$ cat src/rtl/writeback_regfile.sv
`default_nettype none
// ============================================================================
//  Module   : writeback_regfile
//  Purpose  : Writeback stage of a 5-stage RV32 pipeline. It selects the
//             writeback value, holds the 32 x 32-bit integer register file
//             with two combinational read ports and counts retired
//             instructions.
//  Revision : 1.0 - initial release
// ----------------------------------------------------------------------------
//  Parameters
//    INSTRET_W   width of the retired-instruction counter (default 32)
//  Ports
//    clk         in   1          rising-edge clock
//    rst         in   1          asynchronous active-high reset
//    RegWriteW   in   1          writeback register write enable
//    ValidW      in   1          writeback stage holds a real instruction
//    ResultSrcW  in   2          00 ALU, 01 load, 10 PC+4, 11 reserved (0)
//    ALUResultW  in   32         ALU result
//    ReadDataW   in   32         load data
//    PCPlus4W    in   32         link value
//    RdW         in   5          destination register index
//    A1D, A2D    in   5          decode-stage source register indices
//    RD1D, RD2D  out  32         decode-stage source operands
//    ResultW     out  32         selected writeback value
//    InstRetW    out  INSTRET_W  retired-instruction count
//  Configuration macro
//    REGFILE_BYPASS_EN  when defined, a read of the register being written
//                       in the current cycle returns ResultW (write-through).
//                       When undefined, the old value is returned until the
//                       write edge and the hazard unit covers WB-to-D.
// ============================================================================
module writeback_regfile #(
    parameter int INSTRET_W = 32
) (
    input  logic                 clk,
    input  logic                 rst,
    input  logic                 RegWriteW,
    input  logic                 ValidW,
    input  logic [1:0]           ResultSrcW,
    input  logic [31:0]          ALUResultW,
    input  logic [31:0]          ReadDataW,
    input  logic [31:0]          PCPlus4W,
    input  logic [4:0]           RdW,
    input  logic [4:0]           A1D,
    input  logic [4:0]           A2D,
    output logic [31:0]          RD1D,
    output logic [31:0]          RD2D,
    output logic [31:0]          ResultW,
    output logic [INSTRET_W-1:0] InstRetW
);

    localparam logic [1:0] c_SRC_ALU  = 2'b00;
    localparam logic [1:0] c_SRC_LOAD = 2'b01;
    localparam logic [1:0] c_SRC_PC4  = 2'b10;

    // x0 is hardwired, so only x1-x31 have storage.
    logic [31:0]          regs_q [1:31];
    logic [31:0]          regs_d [1:31];
    logic [INSTRET_W-1:0] instret_q;
    logic [INSTRET_W-1:0] instret_d;
    logic                 w_write_en;

    // Reserved select returns a defined zero so no X reaches the forwarding net.
    always_comb begin
        ResultW = 32'h0;
        case (ResultSrcW)
            c_SRC_ALU:  ResultW = ALUResultW;
            c_SRC_LOAD: ResultW = ReadDataW;
            c_SRC_PC4:  ResultW = PCPlus4W;
            default:    ResultW = 32'h0;
        endcase
    end

    // Bubbles (ValidW=0) never write, even with a stale RegWriteW.
    assign w_write_en = RegWriteW && ValidW && (RdW != 5'd0) && !rst;

    always_comb begin
        regs_d = regs_q;
        if (w_write_en) begin
            regs_d[RdW] = ResultW;
        end
    end

    always_comb begin
        instret_d = instret_q;
        if (ValidW && !rst) begin
            instret_d = instret_q + INSTRET_W'(1);
        end
    end

    always_ff @(posedge clk or posedge rst) begin
        if (rst) begin
            for (int i = 1; i < 32; i++) begin
                regs_q[i] <= 32'h0;
            end
            instret_q <= '0;
        end else begin
            regs_q    <= regs_d;
            instret_q <= instret_d;
        end
    end

    assign InstRetW = instret_q;

`ifdef REGFILE_BYPASS_EN
    // w_write_en already excludes x0, so a read of x0 never sees ResultW.
    always_comb begin
        RD1D = 32'h0;
        if (A1D != 5'd0) begin
            RD1D = (w_write_en && (A1D == RdW)) ? ResultW : regs_q[A1D];
        end
    end

    always_comb begin
        RD2D = 32'h0;
        if (A2D != 5'd0) begin
            RD2D = (w_write_en && (A2D == RdW)) ? ResultW : regs_q[A2D];
        end
    end
`else
    always_comb begin
        RD1D = 32'h0;
        if (A1D != 5'd0) begin
            RD1D = regs_q[A1D];
        end
    end

    always_comb begin
        RD2D = 32'h0;
        if (A2D != 5'd0) begin
            RD2D = regs_q[A2D];
        end
    end
`endif

endmodule
`default_nettype wire

$ cat config.mk
export PLATFORM = asap7
export DESIGN_NAME = writeback_regfile
export DESIGN_NICKNAME = d
export VERILOG_FILES = /design/src/rtl/writeback_regfile.sv
export SDC_FILE = /design/constraint.sdc
export NUM_CORES = 2
export LEC_CHECK = 0
export ABC_AREA = 1
export BUFFER_PORTS_ARGS = -buffer_cell BUFx2_ASAP7_75t_R
export CORE_UTILIZATION = 69
export CORNER = TC
export DETAILED_ROUTE_END_ITERATION = 12
export PLACE_DENSITY = 0.89
export SLEW_MARGIN = 20
export SYNTH_ARGS = -nofsm -noshare
export SYNTH_HDL_FRONTEND = slang
export SYNTH_SLANG_ARGS = --single-unit
export TNS_END_PERCENT = 1
$ cat constraint.sdc
# times in ps, capacitances in fF
create_clock -name clk -period 2390 [get_ports clk]
set_clock_uncertainty 15 [all_clocks]
set_input_delay 239 -clock clk [delete_from_list [all_inputs] [get_ports clk]]
set_output_delay 239 -clock clk [all_outputs]
set_load 0.5 [all_outputs]
Word-level counts from Yosys, hierarchy flattened
Cells that the tools add are included.

Flip-flop bits (word level): 1024. Input port bits: 117. Output and inout bits: 128. Logic and storage cells: 64.

$add $sub $neg: 1. Order comparisons: 4. Equal/unequal tests: 2. Muxes and demuxes: 12. Bitwise operators: 3. Reductions and logical operators: 10.

Operators with widths (number): $bwmux W992 (1); $bmux W32 S5 (2); $mux W32 (7); $demux W32 S5 (1); $pmux W32 S3 (1); $add A32 B1 Y32 const B (1); $ge A6 B6 Y1 const B (3); $not A5 Y6 (3); $reduce_bool A5 Y1 (3); $lt A6 B1 Y1 const B (1); $logic_and A1 B1 Y1 (5); $eq A2 B1 Y1 const B (1); $eq A2 B2 Y1 const B (1); $logic_not A2 Y1 (1); $logic_not A1 Y1 (1).

Logic depth before layout (Yosys ltp)
Word-level depth: 6. Depth in mapped cells: 10. Mapped depth without buffers: 8.

Worst setup path before layout
No wires, ideal clock.

Kind: in2reg. Start: input rst. End: register regs_q[349] (netlist name). Setup time: 22.7 ps. Arrival time: 1645.7 ps. Required time: 2352.3 ps. Path slack: 706.6 ps. Stages: 8. Path buffers: 3. Cell sequence: INVx3 -> AND4x1 -> AND3x1 -> BUFx3 -> BUFx6f -> BUFx3 -> NAND3x1 -> NAND2x1.

Cells in the longest elaborated chain, start to end: 2.

RTL lines: start, declared (RTL line 36) `input logic rst,`; $logic_not A1 Y1 (no line); $logic_and A1 B1 Y1 (RTL line 75) `assign w_write_en = RegWriteW && ValidW && (RdW != 5'd0) && !rst;`; end signal, assigned (RTL line 98) `regs_q <= regs_d;`; end, declared (RTL line 57) `logic [31:0] regs_q [1:31];`.

Every way passes these cells. A chain may end at the register's enable or synchronous reset.

Worst setup path after layout
Start: input A1D[1]. End: output RD1D[15].

Cells in the longest elaborated chain, start to end: 5. Elaborated cells on any way between the ends: 6. Those cells by class: 4 x mux; 1 x bitwise; 1 x reduce/logical.

RTL lines: start, declared (RTL line 44) `input logic [4:0] A1D,`; $not A5 Y6 (not written as such) (RTL line 124) `RD1D = regs_q[A1D];`; $bmux W32 S5 (RTL line 124); $mux W32 (not written as such) (2 in series) (RTL line 124); $mux W32 * (RTL line 123) `if (A1D != 5'd0) begin`; end, declared (RTL line 46) `output logic [31:0] RD1D,`.

Mark *: on every way between the ends. The rest lies on a longest branch, timed or not. The select of a mux whose other input is x is not followed.

==> results.rst <==
.. list-table::
   :header-rows: 1

   * - Metric
     - Value
   * - Run status
     - finished, violations left
   * - Violated checks
     - max-slew violations
   * - Cts bufs inserted
     - 58
   * - Top flip-flop cell by instance count after synthesis
     - DFFASRHQNx1_ASAP7_75t_R
   * - Peak VDD IR
     - 0.728 mV
   * - Clock tree root buffer cell
     - BUFx8_ASAP7_75t_R
   * - CP arrival
     - 994 ps
   * - Final Slew Violations
     - 21
   * - Clock slew at reported path FFs
     - 18 ps
   * - Synth-to-layout area growth
     - 3.86%
   * - Total length of routed M3 wires
     - 16,200 um
   * - Remaining max-slew budget at the tightest pin
     - -11.6%
   * - Summed negative setup slack over all endpoints
     - 0 ps
   * - Number of hold violations in the final report
     - 0
   * - Post-placement worst setup slack
     - 1209 ps
   * - Sink count of the clock tree
     - 1,024
   * - Top cell types by occurrence after synthesis
     - OAI21x1_ASAP7_75t_R, NAND2x1_ASAP7_75t_R, DFFASRHQNx1_ASAP7_75t_R, AOI21x1_ASAP7_75t_R, INVx1_ASAP7_75t_R
   * - Maximum fanout encountered on the critical timing path
     - 83
   * - All-layer global routing usage
     - 19.5%
   * - Reg-to-reg setup timing slack
     - 2065 ps
   * - Gp weighted congestion
     - 0.616
   * - WL M2
     - 8220 um
   * - Cell with the most instances after synthesis
     - OAI21x1_ASAP7_75t_R
   * - Maximum clock frequency
     - 0.801 GHz
   * - Net count of the finished layout
     - 10,400
   * - Number of synthesis warnings
     - 1
   * - Starting Density
     - 69.6%
   * - Largest family of logic cells by synthesized area
     - simple AND/OR/NAND/NOR gates
   * - Fin crit period
     - 1248 ps
   * - Number of antenna diodes
     - 0
   * - Simple-gate portion of the synthesized area
     - 30.4%
   * - Startpoint kind of the worst setup timing path
     - primary input
   * - Xor and xnor area share after synthesis
     - 0.314%
   * - Flip-flop and latch count after synthesis
     - 1,024
   * - Vias after detailed routing
     - 90,300
   * - Area of the mapped netlist
     - 0.00122 sq mm
   * - Share of the synthesized area in the top cell type
     - 31.7%
   * - # resized after CTS
     - 0
   * - Remaining antenna violation count after routing
     - 0
   * - GRT overflow
     - 0
   * - Category of the worst setup path capture point
     - primary output
   * - Main area contributors after synthesis
     - DFFASRHQNx1_ASAP7_75t_R, OAI21x1_ASAP7_75t_R, AOI21x1_ASAP7_75t_R
   * - DR WL/cell
     - 3.00 um
   * - First-pass GRT wire length
     - 47,700 um
   * - Fraction of layout cells with a size suffix above 1
     - 12.2%
   * - Detail Route M4 WL
     - 6740 um
   * - Share of the synthesized area in compound gates (AO/OA/AOI/OAI)
     - 27.5%
   * - Bufs on Longest Clock Path
     - 3
   * - Core box area
     - 0.00176 sq mm
   * - Final setup violation count
     - 0
   * - Most area-hungry cell type in the Yosys netlist
     - DFFASRHQNx1_ASAP7_75t_R
   * - Post-CTS Setup Bufs
     - 0
   * - CP Data Required Time
     - 2136 ps
   * - Worst hold-check path type
     - reg2reg
   * - Initial detailed-routing violation count
     - 1,904
   * - Static Leak
     - 896 nW
   * - Worst Slack Setup Final
     - 1142 ps
   * - Number of placed I/O pins
     - 245
   * - Register area share after synthesis
     - 31.7%
   * - Maxcap violations
     - 0
   * - Avg Cell Area, Syn
     - 0.126 sq um
   * - Post-CTS Hold Fix Bufs
     - 0
   * - RSZ-0062 raised after global routing
     - no
   * - Clock insertion delay at the later pin of the skew report
     - 116 ps
   * - Drt total wl
     - 32,300 um
   * - Final Instance Count excl. Fillers
     - 10,700
   * - Count of input and output buffers
     - 244
   * - Placed wire-length estimate after detailed placement
     - 19,600 um
   * - Vert. Die Dim
     - 44.1 um
   * - Adder and majority cell fraction of the synthesized area
     - 0%
   * - TritonCTS clock tree
     - done
   * - Average vias per placed instance
     - 8.41
   * - Number of distinct library cells after synthesis
     - 29
   * - Post-route DRC
     - 0
   * - Vias in the first global route
     - 81,000
   * - Mapped Cells
     - 9,715
   * - Die area
     - 0.00195 sq mm
   * - Die width
     - 44.1 um
   * - Pin slew with the least headroom to its limit
     - 357 ps
   * - Critical path class
     - in2out
   * - Share of the cycle needed by the critical path after routing
     - 52.2%
   * - Power Dens Cells
     - 1110 mW/mm^2
   * - Number of H-tree levels
     - 2
   * - Share of flip-flops with an asynchronous set or reset
     - 100%
   * - Site Rows
     - 155
   * - Iteration count of the initial detailed-routing pass
     - 5
   * - Largest net degree at the start of global routing
     - 146
   * - Total placed cells including tap cells
     - 10,600
==> routing by layer <==
layer  GRT usage (%)  vias to the layer above  part of all wire [%]
M2              41.9                    48800                    25
M7            0.0623                        -                 0.025
M5              4.11                       42                   3.2
M4              8.46                      801                    21
M3              41.0                     9147                    50
M6            0.0220                        6                  0.16
M1                 -                    31500                     -
==> final timing paths <==
| kind | cells after the start | from | to |
|---|---|---|---|
| worst max-delay path | 15 | A1D[1] | RD1D[15] |
| worst min-delay path | 1 | regs_q[691] | regs_q[691] |
| worst max register to register | 6 | InstRetW[0] | InstRetW[17] |
| worst min register to register | 1 | regs_q[691] | regs_q[691] |
| max in group asynchronous | 7 | rst | regs_q[50] |
| min in group asynchronous | 2 | rst | regs_q[449] |
==> cells in the final DEF (no fill, tap or decap), types with 4 or more instances in the layout <==
| cell | count |
|---|---|
| INVx3_ASAP7_75t_R | 12 |
| INVx4_ASAP7_75t_R | 4 |
| INVx8_ASAP7_75t_R | 4 |
| BUFx6f_ASAP7_75t_R | 41 |
| INVx1_ASAP7_75t_R | 911 |
| AND2x4_ASAP7_75t_R | 5 |
| AOI21x1_ASAP7_75t_R | 1016 |
| BUFx3_ASAP7_75t_R | 131 |
| XOR2x2_ASAP7_75t_R | 24 |
| BUFx16f_ASAP7_75t_R | 62 |
| NOR3x1_ASAP7_75t_R | 7 |
| BUFx24_ASAP7_75t_R | 18 |
| AND2x2_ASAP7_75t_R | 627 |
| NAND2x1_ASAP7_75t_R | 1221 |
| OR3x1_ASAP7_75t_R | 225 |
| BUFx8_ASAP7_75t_R | 17 |
| INVx2_ASAP7_75t_R | 36 |
| OAI21x1_ASAP7_75t_R | 1625 |
| BUFx2_ASAP7_75t_R | 247 |
| AND3x1_ASAP7_75t_R | 303 |
| BUFx10_ASAP7_75t_R | 23 |
| AO21x1_ASAP7_75t_R | 322 |
| DFFASRHQNx1_ASAP7_75t_R | 1024 |
| TIEHIx1_ASAP7_75t_R | 1024 |
| NAND3x1_ASAP7_75t_R | 511 |
| NOR2x1_ASAP7_75t_R | 907 |
==> report_power, final <==
part           internal, W  switching [W]  total [W]  leakage [nW]
registers         0.000492      0.0000403   0.000533           181
clock network     0.000212       0.000188   0.000399          38.0
logic             0.000162       0.000315   0.000477           677
total             0.000865       0.000543    0.00141           896
==> final cells by class <==
type	count	area (sq um)
multi-input combinational	6802	712
inverter	960	43.4
tie	1024	44.8
timing repair buffer	445	46.8
fill	8305	489
sequential	1024	388
tap	388	11.3
clock inverter	10	0.802
clock buffer	94	24.1
==> critical path, stage by stage <==
cell	delay [ps]
BUFx2_ASAP7_75t_R	62
INVx8_ASAP7_75t_R	100
BUFx3_ASAP7_75t_R	58
BUFx16f_ASAP7_75t_R	31
BUFx16f_ASAP7_75t_R	34
BUFx6f_ASAP7_75t_R	54
BUFx10_ASAP7_75t_R	67
BUFx24_ASAP7_75t_R	44
OAI21x1_ASAP7_75t_R	31
NOR2x1_ASAP7_75t_R	20
OAI21x1_ASAP7_75t_R	12
AOI21x1_ASAP7_75t_R	20
OAI21x1_ASAP7_75t_R	17
NAND2x1_ASAP7_75t_R	34
BUFx2_ASAP7_75t_R	26
==> stage by stage <==
| step | area (sq um) | hold WS [ps] | total power [W] | utilization, % |
|---|---|---|---|---|
| after floorplan | 1270 | 39.9 | 0.000954 | - |
| after global placement | 1240 | 41.7 | 0.000997 | 70.3 |
| after detailed placement | 1240 | 41.9 | 0.00101 | 70.3 |
| after CTS | 1260 | 41.5 | 0.00139 | 71.8 |
| after global routing | 1270 | 42.0 | 0.00144 | 72.2 |
| final | 1270 | 41.2 | 0.00141 | 72.2 |
==> registers in the layout (all words and copies together), names as in the netlist <==
signal	count
regs_q	992
InstRetW	32
==> cells by family (layout without fill, tap and decap cells) <==
kind of cell / after synthesis / in the layout
other: 1 / 1024
xor gates and xnor gates: 24 / 24
AOI/OAI and AO/OA: 2964 / 2964
and+or+nand+nor: 3814 / 3814
DFF: 1024 / 1024
buffers and inverters: 1888 / 1509
Power figures use the tool's default switching activity.
